<file path="src/rtl/fp64_pkg.sv">
// Shared binary64 field layout, constants and divider state encoding.
package fp64_pkg;

    localparam int EXP_W     = 11;
    localparam int FRAC_W    = 52;
    localparam int BIAS      = 1023;
    localparam int DIV_ITERS = 56;

    localparam logic [63:0] QNAN = 64'h7FF8_0000_0000_0000;

    typedef struct packed {
        logic              sign;
        logic [EXP_W-1:0]  exp;
        logic [FRAC_W-1:0] frac;
    } fp64_t;

    typedef enum logic [1:0] {IDLE, DIV, ROUND, DONE} state_t;

endpackage

</file>
<file path="src/rtl/fp64_classify.sv">
// Combinational operand decode; exponent field 0 is treated as zero (subnormals flushed).
module fp64_classify
    import fp64_pkg::*;
(
    input  fp64_t op,
    output logic  is_zero,
    output logic  is_inf,
    output logic  is_nan
);

    logic exp_max;

    assign exp_max = &op.exp;
    assign is_zero = (op.exp == '0);
    assign is_inf  = exp_max && (op.frac == '0);
    assign is_nan  = exp_max && (op.frac != '0);

endmodule

</file>
<file path="src/rtl/fp64_seq_divider.sv">
// Iterative radix-2 restoring binary64 divider, fixed 57-cycle latency, valid/ready on both sides.
// Optional FPDIV_EXCEPT_FLAGS_EN adds except_flags = {invalid, div_by_zero, overflow, underflow, inexact}.
module fp64_seq_divider
    import fp64_pkg::*;
(
    input  logic        clk,
    input  logic        rst_n,
    input  logic        in_valid,
    output logic        in_ready,
    input  logic [63:0] A,
    input  logic [63:0] B,
    output logic        out_valid,
    input  logic        out_ready,
    output logic [63:0] final_quotient
`ifdef FPDIV_EXCEPT_FLAGS_EN
    ,
    output logic [4:0]  except_flags
`endif
);

    // Handshake: a transfer happens on a rising edge where valid && ready;
    // in_ready is high only in IDLE, out_valid only in DONE, and the result holds until taken.

    fp64_t a, b;
    logic  a_zero, a_inf, a_nan;
    logic  b_zero, b_inf, b_nan;

    assign a = A;
    assign b = B;

    fp64_classify u_class_a (.op(a), .is_zero(a_zero), .is_inf(a_inf), .is_nan(a_nan));
    fp64_classify u_class_b (.op(b), .is_zero(b_zero), .is_inf(b_inf), .is_nan(b_nan));

    state_t      state, state_next;
    logic [5:0]  cnt;
    logic        accept, last_iter;

    logic [53:0]        rem;
    logic [52:0]        mb_r;
    logic [55:0]        quo;
    logic signed [12:0] exp_r;
    logic               sign_r;
    logic               special_r;
    logic [63:0]        spec_r;

    assign accept    = in_valid && in_ready;
    assign last_iter = (cnt == 6'(DIV_ITERS - 1));

    always_ff @(posedge clk or negedge rst_n) begin
        if (!rst_n) state <= IDLE;
        else        state <= state_next;
    end

    always_comb begin
        state_next = state;
        case (state)
            IDLE:    if (in_valid)  state_next = DIV;
            DIV:     if (last_iter) state_next = ROUND;
            ROUND:                  state_next = DONE;
            DONE:    if (out_ready) state_next = IDLE;
            default:                state_next = IDLE;
        endcase
    end

    always_comb begin
        in_ready  = (state == IDLE);
        out_valid = (state == DONE);
    end

    // Special operands resolved at accept, first match wins.
    logic        spec_nan, spec_inf, spec_zero, res_sign;
    logic [63:0] spec_val;

    always_comb begin
        res_sign  = a.sign ^ b.sign;
        spec_nan  = a_nan || b_nan || (a_zero && b_zero) || (a_inf && b_inf);
        spec_inf  = a_inf || b_zero;
        spec_zero = a_zero || b_inf;
        if (spec_nan)      spec_val = QNAN;
        else if (spec_inf) spec_val = {res_sign, 11'h7FF, 52'h0};
        else               spec_val = {res_sign, 63'h0};
    end

    // One restoring step: subtract the divisor when it fits, then shift the remainder.
    logic        ge;
    logic [53:0] rem_keep, rem_next;

    always_comb begin
        ge       = (rem >= {1'b0, mb_r});
        rem_keep = ge ? (rem - {1'b0, mb_r}) : rem;
        rem_next = rem_keep << 1;
    end

    // Normalize, round to nearest even, and range-check the exponent.
    logic               norm, g, s, rnd_up;
    logic [52:0]        mant;
    logic [53:0]        mant_r;
    logic [51:0]        frac_fin;
    logic signed [12:0] e_fin;
    logic               ovf, unf;
    logic [63:0]        norm_res;

    always_comb begin
        norm     = quo[55];
        mant     = norm ? quo[55:3] : quo[54:2];
        g        = norm ? quo[2] : quo[1];
        s        = norm ? (quo[1] | quo[0] | (rem != '0)) : (quo[0] | (rem != '0));
        rnd_up   = g & (s | mant[0]);
        mant_r   = {1'b0, mant} + {53'b0, rnd_up};
        frac_fin = mant_r[53] ? mant_r[52:1] : mant_r[51:0];
        e_fin    = exp_r - {12'b0, ~norm} + {12'b0, mant_r[53]};
        ovf      = (e_fin >= 13'sd2047);
        unf      = (e_fin <= 13'sd0);
        if (ovf)      norm_res = {sign_r, 11'h7FF, 52'h0};
        else if (unf) norm_res = {sign_r, 63'h0};
        else          norm_res = {sign_r, e_fin[10:0], frac_fin};
    end

    always_ff @(posedge clk or negedge rst_n) begin
        if (!rst_n) begin
            rem            <= '0;
            mb_r           <= '0;
            quo            <= '0;
            cnt            <= '0;
            exp_r          <= '0;
            sign_r         <= 1'b0;
            special_r      <= 1'b0;
            spec_r         <= '0;
            final_quotient <= '0;
        end else if (accept) begin
            rem       <= {2'b01, a.frac};
            mb_r      <= {1'b1, b.frac};
            quo       <= '0;
            cnt       <= '0;
            exp_r     <= {2'b00, a.exp} - {2'b00, b.exp} + 13'(BIAS);
            sign_r    <= res_sign;
            special_r <= spec_nan || spec_inf || spec_zero;
            spec_r    <= spec_val;
        end else if (state == DIV) begin
            rem <= rem_next;
            quo <= {quo[54:0], ge};
            cnt <= cnt + 6'd1;
        end else if (state == ROUND) begin
            final_quotient <= special_r ? spec_r : norm_res;
        end
    end

`ifdef FPDIV_EXCEPT_FLAGS_EN
    // Signalling NaN = NaN with the quiet bit clear; inf/0 is an exact infinity, not div-by-zero.
    logic [4:0] spec_flags_r;
    logic       invalid, dbz;

    always_comb begin
        invalid = (a_nan && !a.frac[FRAC_W-1]) || (b_nan && !b.frac[FRAC_W-1]) ||
                  (a_zero && b_zero) || (a_inf && b_inf);
        dbz     = b_zero && !a_zero && !a_nan && !a_inf;
    end

    always_ff @(posedge clk or negedge rst_n) begin
        if (!rst_n) begin
            spec_flags_r <= '0;
            except_flags <= '0;
        end else if (accept) begin
            spec_flags_r <= {invalid, dbz, 3'b000};
        end else if (state == ROUND) begin
            except_flags <= special_r ? spec_flags_r
                                      : {2'b00, ovf, unf, ovf | unf | g | s};
        end
    end
`endif

endmodule

</file>
<file path="config.mk">
export PLATFORM = asap7
export DESIGN_NAME = fp64_seq_divider
export DESIGN_NICKNAME = d
export VERILOG_FILES = /design/src/rtl/fp64_pkg.sv /design/src/rtl/fp64_classify.sv /design/src/rtl/fp64_seq_divider.sv
export SDC_FILE = /design/constraint.sdc
export NUM_CORES = 1
export LEC_CHECK = 0
export ABC_AREA = 0
export BUFFER_PORTS_ARGS = -buffer_cell BUFx2_ASAP7_75t_R
export CAP_MARGIN = 20
export CORE_UTILIZATION = 50
export CORNER = BC
export DETAILED_ROUTE_END_ITERATION = 16
export HOLD_SLACK_MARGIN = 8.0
export PLACE_DENSITY = 0.73
export REMOVE_ABC_BUFFERS = 1
export SLEW_MARGIN = 15
export SYNTH_ARGS = -nofsm -noshare
export SYNTH_HDL_FRONTEND = slang
export SYNTH_SLANG_ARGS = --single-unit
</file>
<file path="constraint.sdc">
# times in ps, capacitances in fF
create_clock -name clk -period 760 [get_ports clk]
set_input_delay 152 -clock clk [delete_from_list [all_inputs] [get_ports clk]]
set_output_delay 152 -clock clk [all_outputs]
set_load 1 [all_outputs]
</file>
==> metrics.txt, run 1 <==
status finished, final reports clean; IO Count 198; FMAX 1.40 GHz; sw frac between 40 and 50%; part of the power in the clock network 8.2%; hpwl dp 4.63 mm; post-synthesis compound-gate area fraction 21.2%; core area 553 um^2; share of cells above drive strength 1 33.3%; nature of the critical path startpoint register; Critical Path RT roughly 810 ps; flops & latches, synth about 250; Worst Tran Pin Value 265 ps; post-CTS sizing 0; endpoint arrival time on the critical path 762 ps; sw power 2.06 mW; mean post-synth cell area 0.136 um^2; adder-cell share of the synthesized area 2.84%; Critical Path Most Common Cell AND2x2; # DRC 0; pin count of the biggest net entering global routing 124; Area Growth Syn to Fin 10.8%; Leak ~170 nW; Die X between 20 and 30 um; Critical-path top delay cell DFFASRHQNx1; family with the most delay on the worst path simple AND/OR/NAND/NOR gates; antenna-violating nets left 0; Avg Vias per Cell 7.77; sequential share of the synthesized area about a third; Layout Utilization 55.9%; share of the synthesized area in the top cell type 34.4%; post-synthesis xor/xnor area fraction roughly an eighth; first-pass GRT wire length 9.52 mm; overflow left after global routing 0; synth cell count leaders 253 x DFFASRHQNx1, 223 x INVx1, 186 x XNOR2x2, 179 x AO21x1, 155 x AND2x2; hold_buf cts 0; diode count 0; sequential cell area 95.9 um^2; reg-to-reg startpoint quo[55]; Rows slightly below 90; Final Skew 7.03 ps; Post-CTS Setup Bufs 0; main combinational cell family by area after synthesis simple AND/OR/NAND/NOR gates; max-slew violations 0; power share of the combinational group 68.4%; internal power 2.93 mW; 1st-iter DRT viols just over 500; VDD IR-drop max ~0.004 V; Crit path buffers/inverters 3; largest cells by area after synthesis DFFASRHQNx1 34%, XNOR2x2 11%, AO21x1 5.6%, AND2x2 4.9%, NOR2x1 3.6%; top-count cell post-synth DFFASRHQNx1; layout net count around 2,600; latest clock arrival within the worst-skew pair about 67 ps; Worst Setup Path Type reg -> reg; DRT Wirelength 6.13 mm; final worst slack 46.7 ps; R2R Setup Slk 47 ps; reg2reg end final_quotient[1]; library cells used by synthesis 46; Tot GR Track Use between 10 and 15%; CTS tree built; Reg power frac approximately a quarter; Critical Path End Type register; P per Cell Area approximately 16,000 nW/um^2; min cycle time layout 713 ps; asr flop ratio synth 100%; CTS sink count roughly 250; DR WL/cell around 2.3 um; Cells on Worst Hold Path 1; die area 656 um^2; synth warn 1; Max-Cap Viols 0; synthesized area between 200 and 300 um^2; Vias 20,300; area of the multi-input gates 164 um^2; Simple-Gate Fraction of Synth Area approximately 22%; Initial Utilization 50.4%; critical-path maximum fanout 70; worst min path class reg -> reg; worst relative slew slack 17.1%; period utilization 93.9%; # setup viols final 0; Largest stage delay, worst path 51 ps; Tot Pwr 4.99 mW; H-tree depth 1; die height 25.6 um; dpl ws 62.7 ps; fill count 2,867; routability-driven placement congestion ratio 0.584; Hold EP quo[45]; drt pass-1 iters 4; TritonCTS Buffers 16; endpoints failing hold 0; CTS Buffer Depth 3; Register-to-Register Path Depth 25; hold path startpoint quo[44]; number of I/O port buffers 197; register clock-pin slew on the reported worst setup and hold paths between 15 and 20 ps; RSZ-0062 raised after global routing false; vias in the first global route 18,500; Syn Inst Count 2,053; cell taking the most area after synthesis DFFASRHQNx1; ys flop type DFFASRHQNx1; Clock Tree Root BUFx8
## flip-flops by register name, summed over array words and instances, names as in the netlist
| name | cells |
|---|---|
| final_quotient | 64 |
| exp_r | 13 |
| special_r | 1 |
| rem | 54 |
| quo | 56 |
| cnt | 6 |
| mb_r | 53 |
| sign_r | 1 |
| spec_r | 3 |
| state | 2 |
## layout by cell type, fill, tap and decap left out, types with 22 or more instances in the layout
cell type    Yosys  layout
DFFASRHQNx1    253     253
TIEHIx1          1     253
INVx1          223     223
BUFx2           94     198
XNOR2x2        186     186
AO21x1         179     178
AND2x2         155     155
NOR2x1         116     116
OR3x1          108     107
OAI21x1         82      82
NAND2x1         79      78
AO221x1         61      61
OA21x2          60      60
OAI22x1         54      54
MAJx2           51      51
OR2x2           51      51
AND3x1          52      51
AND4x1          40      40
OR4x1           38      38
XOR2x2          25      25
OA211x2         22      22
## logic make-up after synthesis
kind of cell,after synthesis
and+or+nand+nor,682
other,1
DFF,253
buffers and inverters,334
AOI/OAI and AO/OA,514
xor gates and xnor gates,212
adders and majority gates,57
## per-stage QoR
stage	hold WS [ps]	TNS, ps	area, um^2	instances
2_1_floorplan	36.9	-9801	280	2195
3_3_place_gp	38.2	0	301	2577
3_5_place_dp	38.6	0	302	2579
4_1_cts	38.8	0	308	2607
5_1_grt	39.3	0	309	2609
6_report	37.0	0	309	2609
## how the worst max path moves through the flow
stage,from,to,cells after the start
floorplan,quo[55],final_quotient[0],23
global placement,quo[55],final_quotient[0],25
detailed placement,quo[55],final_quotient[1],25
CTS,quo[55],final_quotient[1],25
global route,quo[55],final_quotient[1],25
finish,quo[55],final_quotient[1],25
## per-layer routing
layer	share of wire [%]	vias up	global-route usage, %	routed length [um]
M5	2.8	4	2.10	172
M3	50	1192	23.4	3070
M7	0	-	0	0
M4	10	137	2.22	636
M2	37	11400	26.3	2250
M1	-	7550	-	-
M6	0	0	0	0
## power groups by stage
stage	logic [mW]	clock network, mW	registers, mW
floorplan	3.07	0	1.13
CTS	3.40	0.412	1.17
finish	3.41	0.409	1.17
global route	3.53	0.427	1.19
global placement	3.35	0	1.17
detailed placement	3.38	0	1.18
## layout make-up
| class | instances | share of cell area (%) |
|---|---|---|
| Tie cell | 253 | 3.58 |
| Multi-Input combinational cell | 1465 | 53.0 |
| Tap cell | 174 | 1.64 |
| Clock inverter | 6 | 0.321 |
| Inverter | 224 | 3.18 |
| Timing Repair Buffer | 212 | 5.39 |
| Clock buffer | 22 | 1.88 |
| Sequential cell | 253 | 31.0 |
Note: power is estimated with default switching activity, not from simulation.
==> run 2: changes to the inputs <==
--- a/config.mk
+++ b/config.mk
@@ -5,15 +5,18 @@
 export SDC_FILE = /design/constraint.sdc
 export NUM_CORES = 1
 export LEC_CHECK = 0
-export ABC_AREA = 0
+export ABC_AREA = 1
 export BUFFER_PORTS_ARGS = -buffer_cell BUFx2_ASAP7_75t_R
 export CAP_MARGIN = 20
-export CORE_UTILIZATION = 50
+export CELL_PAD_IN_SITES_DETAIL_PLACEMENT = 0
+export CELL_PAD_IN_SITES_GLOBAL_PLACEMENT = 1
+export CORE_UTILIZATION = 49
 export CORNER = BC
 export DETAILED_ROUTE_END_ITERATION = 16
 export HOLD_SLACK_MARGIN = 8.0
-export PLACE_DENSITY = 0.73
+export PLACE_DENSITY = 0.86
 export REMOVE_ABC_BUFFERS = 1
+export SKIP_LAST_GASP = 1
 export SLEW_MARGIN = 15
 export SYNTH_ARGS = -nofsm -noshare
 export SYNTH_HDL_FRONTEND = slang
==> run 2 against run 1 <==
Total power is 13% lower. Sequential power is 26% lower. Final cell count is 9.2% higher. Critical path type unchanged. Area after synthesis is 3.7% higher.
==> metrics.txt, run 2 <==
status finished, final reports clean; routed wl M3 3.21 mm; flip-flop count of the largest register after layout 64; CTS tree built; flops & latches, synth 253; core area around 600 um^2; reg2reg end final_quotient[5]; antenna-violating nets left 0; asr flop ratio synth 100%; Cells on Worst Hold Path 1; share of cells above drive strength 1 26.2%; max-slew violations 0; CTS Buffer Depth 3; Hold EP final_quotient[63]; cell taking the most area after synthesis DFFASRHQNx1; R2R Setup Slk 111 ps; commonest non-fill, non-tap cell in the layout AO21x1; Post-CTS Setup Bufs 0; Register-to-Register Path Depth 26; Tot GR Track Use 10.7%; worst relative slew slack 21.9%; Rows 89; IO Count between 150 and 200; # setup viols final 0; top-count cell post-synth AO21x1; P per Cell Area 13,600 nW/um^2; sequential share of the synthesized area about 33%; H-tree depth 1; commonest non-fill, non-tap cells in the layout 338 x AO21x1, 307 x INVx1, 253 x DFFASRHQNx1, 253 x TIEHIx1, 223 x NAND2x1; Final Skew 7.09 ps; 1st-iter DRT viols 571; synthesized area 289 um^2; first-pass GRT wire length 9.92 mm; Critical Path End Type register; Critical Path RT 808 ps; nature of the critical path startpoint register; fill count 3,167; worst min path class reg -> reg; DR WL/cell 2.19 um; Critical Path Most Common Cell NAND2x1; CTS sink count 253; die area 691 um^2; FMAX 1.54 GHz; post-synthesis compound-gate area fraction around a quarter; synth cell count leaders 338 x AO21x1, 307 x INVx1, 253 x DFFASRHQNx1, 223 x NAND2x1, 173 x AND2x2; RSZ-0062 raised after global routing false; Worst Tran Pin Value 250 ps; # DRC 0; family with the most delay on the worst path simple AND/OR/NAND/NOR gates; synth warn 1; pin count of the biggest net entering global routing around 120; library cells used by synthesis 43; min cycle time layout 649 ps; largest cells by area after synthesis DFFASRHQNx1 33%, AO21x1 10%, NAND2x1 6.7%, OAI21x1 5.4%, AND2x2 5.2%; Tot Pwr 4.33 mW; Crit path buffers/inverters 2; critical-path maximum fanout 108; largest registers final_quotient (64), quo (56), rem (54); hold path startpoint final_quotient[63]; post-CTS sizing 0; Critical-path top delay cell BUFx6f; Syn Inst Count around 2,300; M4 Wirelength 515 um; Clock Tree Root BUFx8; layout net count 2,799; Largest stage delay, worst path 53 ps; vias in the first global route around 20,000; adder-cell share of the synthesized area 0.560%; M2 Routed Length approximately 2.3 mm; drt pass-1 iters 4; largest reg by FF count final_quotient; Avg Vias per Cell 7.41; period utilization 85.4%; Die X 26.3 um; endpoint arrival time on the critical path 697 ps; mean post-synth cell area 0.126 um^2; hold_buf cts 0; register clock-pin slew on the reported worst setup and hold paths about 13 ps; number of I/O port buffers 197; reg-to-reg startpoint quo[55]; die height 26.3 um; Vias 21,100; post-synthesis xor/xnor area fraction 9.99%; latest clock arrival within the worst-skew pair 67 ps; Max-Cap Viols 0; Worst Setup Path Type reg -> reg; Area Growth Syn to Fin 10.2%; endpoints failing hold 0; Leak 172 nW; ys flop type DFFASRHQNx1; routability-driven placement congestion ratio 0.598; hpwl dp 4.73 mm; share of the synthesized area in the top cell type 33.2%; overflow left after global routing 0; Hold WS 38.6 ps; VDD IR-drop max just under 0.004 V; Simple-Gate Fraction of Synth Area between 20% and 30%; Initial Utilization between 40% and 50%; TritonCTS Buffers 16; DRT Wirelength 6.23 mm; diode count 0; main combinational cell family by area after synthesis compound AO/OA/AOI/OAI gates
==> run 2: cell types whose count changed in the layout (fill, tap and decap cells not counted), sizes merged, moves of 26 or more <==
cell	before	now
OAI22	54	3
MAJ	51	3
NOR2	116	172
OAI21	82	134
XNOR2	187	86
AO221	61	8
XOR2	25	94
OR2	51	10
AO21	179	338
INV	228	319
OR3	108	1
AO32	9	107
NAND2	80	236
AOI21	17	43
==> run 2: area by class of cell <==
type	instances	area, um^2	share of cell area (%)
Tap cell	178	5.19	1.63
Tie cell	253	11.1	3.47
Inverter	313	13.8	4.34
Multi-Input combinational cell	1612	170	53.3
Clock inverter	6	0.510	0.160
Clock buffer	22	5.80	1.82
Timing Repair Buffer	212	16.4	5.14
Sequential cell	253	95.9	30.1
==> run 2: worst max-delay path by stage <==
stage	startpoint	to	slack [ps]	depth (start not counted)
finish	quo[55]	final_quotient[5]	111	26
global route	quo[55]	final_quotient[8]	103	25
CTS	quo[55]	final_quotient[8]	138	25
detailed placement	quo[55]	final_quotient[8]	140	25
global placement	quo[55]	final_quotient[2]	151	26
floorplan	quo[55]	final_quotient[0]	-208	25
==> run 2: per-layer routing <==
layer	track usage, %	part of all wire, %	vias to the layer above
M7	0	0	-
M6	0	0	0
M5	2.38	3.5	2
M4	1.65	8.3	164
M3	22.8	51	1165
M2	25.0	37	11700
M1	-	-	8106
==> run 2: cell families (layout without fill, tap and decap cells) <==
logic type	Yosys count	in the layout
other	1	253
DFF	253	253
adders and majority gates	9	9
and+or+nand+nor	700	700
xor gates and xnor gates	180	180
buffers and inverters	420	553
AOI/OAI and AO/OA	723	723
==> run 2: per-stage QoR <==
stage	setup TNS (ps)	utilization [%]	cells	setup slack [ps]	cell area, um^2
4_1_cts	0	54.6	2847	138	318
2_1_floorplan	-30365	-	2431	-208	290
5_1_grt	0	54.7	2849	103	318
3_3_place_gp	0	53.5	2819	151	312
3_5_place_dp	0	53.5	2819	140	312
6_report	0	54.7	2849	111	318
==> run 2: report_power, final <==
group / total [mW] / internal (mW) / switching, mW
clock network: 0.404 / 0.217 / 0.187
registers: 0.870 / 0.666 / 0.204
logic: 3.05 / 1.58 / 1.47
total: 4.33 / 2.47 / 1.86
==> run 3: changes to the inputs <==
--- a/config.mk
+++ b/config.mk
@@ -10,11 +10,11 @@
 export CAP_MARGIN = 20
 export CELL_PAD_IN_SITES_DETAIL_PLACEMENT = 0
 export CELL_PAD_IN_SITES_GLOBAL_PLACEMENT = 1
-export CORE_UTILIZATION = 49
+export CORE_UTILIZATION = 44
 export CORNER = BC
 export DETAILED_ROUTE_END_ITERATION = 16
 export HOLD_SLACK_MARGIN = 8.0
-export PLACE_DENSITY = 0.86
+export PLACE_DENSITY = 0.82
 export REMOVE_ABC_BUFFERS = 1
 export SKIP_LAST_GASP = 1
 export SLEW_MARGIN = 15
==> constraint.sdc (replaced) <==
# times in ps, capacitances in fF
create_clock -name clk -period 590 [get_ports clk]
set_input_delay 118 -clock clk [delete_from_list [all_inputs] [get_ports clk]]
set_output_delay 118 -clock clk [all_outputs]
set_load 1 [all_outputs]
==> run 3 against run 2 <==
Non-clock buffer count rose by 20. Clock power rose by 27%. Critical path depth did not move. Routed wire length rose by 1.1%. Fmax rose by 14%. Clock-buffer cell count did not move. Critical endpoint is now final_quotient[3]. Largest power group unchanged.
==> metrics.txt, run 3 (synthesized netlist as in run 2, its figures left out) <==
status finished, final reports clean; core area 650 um^2; first-pass GRT wire length 9.85 mm; Initial Utilization 44.5%; max-slew violations 0; Leak 176 nW; Final Skew 7.82 ps; R2R Setup Slk 22 ps; hpwl dp just under 5 mm; critical-path maximum fanout 43; Max-Cap Viols 0; overflow left after global routing 0; placed cells roughly 2,900; RSZ-0062 raised after global routing false; 1st-iter DRT viols 441; Critical Path RT around 640 ps; largest reg by FF count final_quotient; worst min path class reg -> reg; routed wl M3 3.23 mm; Clock Tree Root BUFx8; DRT Wirelength 6.30 mm; Largest stage delay, worst path 72 ps; M2 Routed Length between 2 and 2.5 mm; pin count of the biggest net entering global routing 102; Area Growth Syn to Fin 11.6%; die area 763 um^2; Rows 94; register clock-pin slew on the reported worst setup and hold paths approximately 15 ps; commonest non-fill, non-tap cell in the layout AO21x1; Cells on Worst Hold Path 1; # setup viols final 0; worst relative slew slack 17.5%; hold path startpoint final_quotient[63]; CTS tree built; reg2reg end final_quotient[3]; endpoints failing hold 0; Register-to-Register Path Depth 26; share of cells above drive strength 1 a little over a quarter; Worst Setup Path Type reg -> reg; drt pass-1 iters 4; layout net count approximately 2,800; nature of the critical path startpoint register; min cycle time layout 568 ps; Worst Tran Pin Value 264 ps; number of I/O port buffers 197; FMAX 1.76 GHz; # DRC 0; period utilization a little over nine tenths; largest registers final_quotient (64), quo (56), rem (54); latest clock arrival within the worst-skew pair 69 ps; Tot GR Track Use under 10%; Layout Utilization 49.7%; vias in the first global route 19,700; Hold EP final_quotient[63]; Vias 21,100; H-tree depth 1; routability-driven placement congestion ratio between 0.6 and 0.7; Critical Path End Type register; DR WL/cell 2.15 um; CTS Buffer Depth 3; commonest non-fill, non-tap cells in the layout 338 x AO21x1, 307 x INVx1, 253 x DFFASRHQNx1, 253 x TIEHIx1, 223 x NAND2x1; IO Count 198; CTS sink count 253; endpoint arrival time on the critical path about 620 ps; hold_buf cts 0; flip-flop count of the largest register after layout 64; Critical-path top delay cell DFFASRHQNx1; Critical Path Most Common Cell NAND2x1; Die X 27.6 um; Avg Vias per Cell around 7.2; P per Cell Area 17,400 nW/um^2; die height 27.6 um; TritonCTS Buffers 16; setup_tns 0 ps; M4 Wirelength 514 um; Finished Layout Cells roughly 2,900; reg-to-reg startpoint quo[55]; antenna-violating nets left 0; VDD IR-drop max 0.00537 V; Tot Pwr approximately 5.6 mW; diode count 0
-- run 3: cell count changes in the layout (fill, tap and decap cells not counted), sizes merged --
cell,delta
INV,-2
BUF,+20
CKINVDC,+1
-- run 3: metal layers --
metal | up-vias | GRT usage [%] | part of all wire (%)
M1 | 8146 | - | -
M2 | 11700 | 21.9 | 37
M3 | 1055 | 21.0 | 51
M4 | 169 | 1.65 | 8.2
M5 | 0 | 2.31 | 3.6
M6 | 0 | 0 | 0
M7 | - | 0 | 0
-- run 3: worst max-delay path: cells and delay by family (launching register included) --
family / cells / cell delay, ps
AOI/OAI and AO/OA: 8 / 120
xor gates and xnor gates: 1 / 31
DFF: 1 / 72
and+or+nand+nor: 14 / 210
adders and majority gates: 1 / 23
buffers and inverters: 2 / 65
-- run 3: what timing repair did --
item,4_1_cts,5_1_grt
gates resized for setup,0,1
endpoints found under the hold margin,0,0
setup buffers,0,13
endpoints found under the setup margin,0,49
-- run 3: cell type report --
class	count	area [um^2]
Timing Repair Buffer	232	18.6
Fill cell	3513	327
Clock buffer	22	5.69
Clock inverter	5	0.714
Inverter	313	13.8
Tie cell	253	11.1
Tap cell	236	6.88
Multi-Input combinational cell	1612	170
Sequential cell	253	95.9
-- run 3: power by group --
group	internal, mW	switching, mW
clock network	0.273	0.241
logic	2.07	1.90
registers	0.858	0.261
total	3.21	2.40
-- run 3: worst max-delay path by stage --
stage	start	endpoint	slack, ps	depth (start not counted)
after floorplan	quo[55]	final_quotient[0]	-378	25
after global placement	quo[55]	final_quotient[3]	25	25
after detailed placement	quo[55]	final_quotient[14]	19	25
after CTS	quo[55]	final_quotient[1]	16	25
after global routing	quo[55]	final_quotient[1]	3	26
final	quo[55]	final_quotient[3]	22	26
-- run 3: metrics by stage --
| stage | hold WS [ps] | instance area (um^2) | setup WS (ps) |
|---|---|---|---|
| floorplan | 36.3 | 290 | -378 |
| global placement | 40.0 | 314 | 24.8 |
| detailed placement | 40.2 | 314 | 19.2 |
| CTS | 40.3 | 321 | 15.9 |
| global route | 42.1 | 323 | 2.93 |
| finish | 39.8 | 323 | 22.2 |
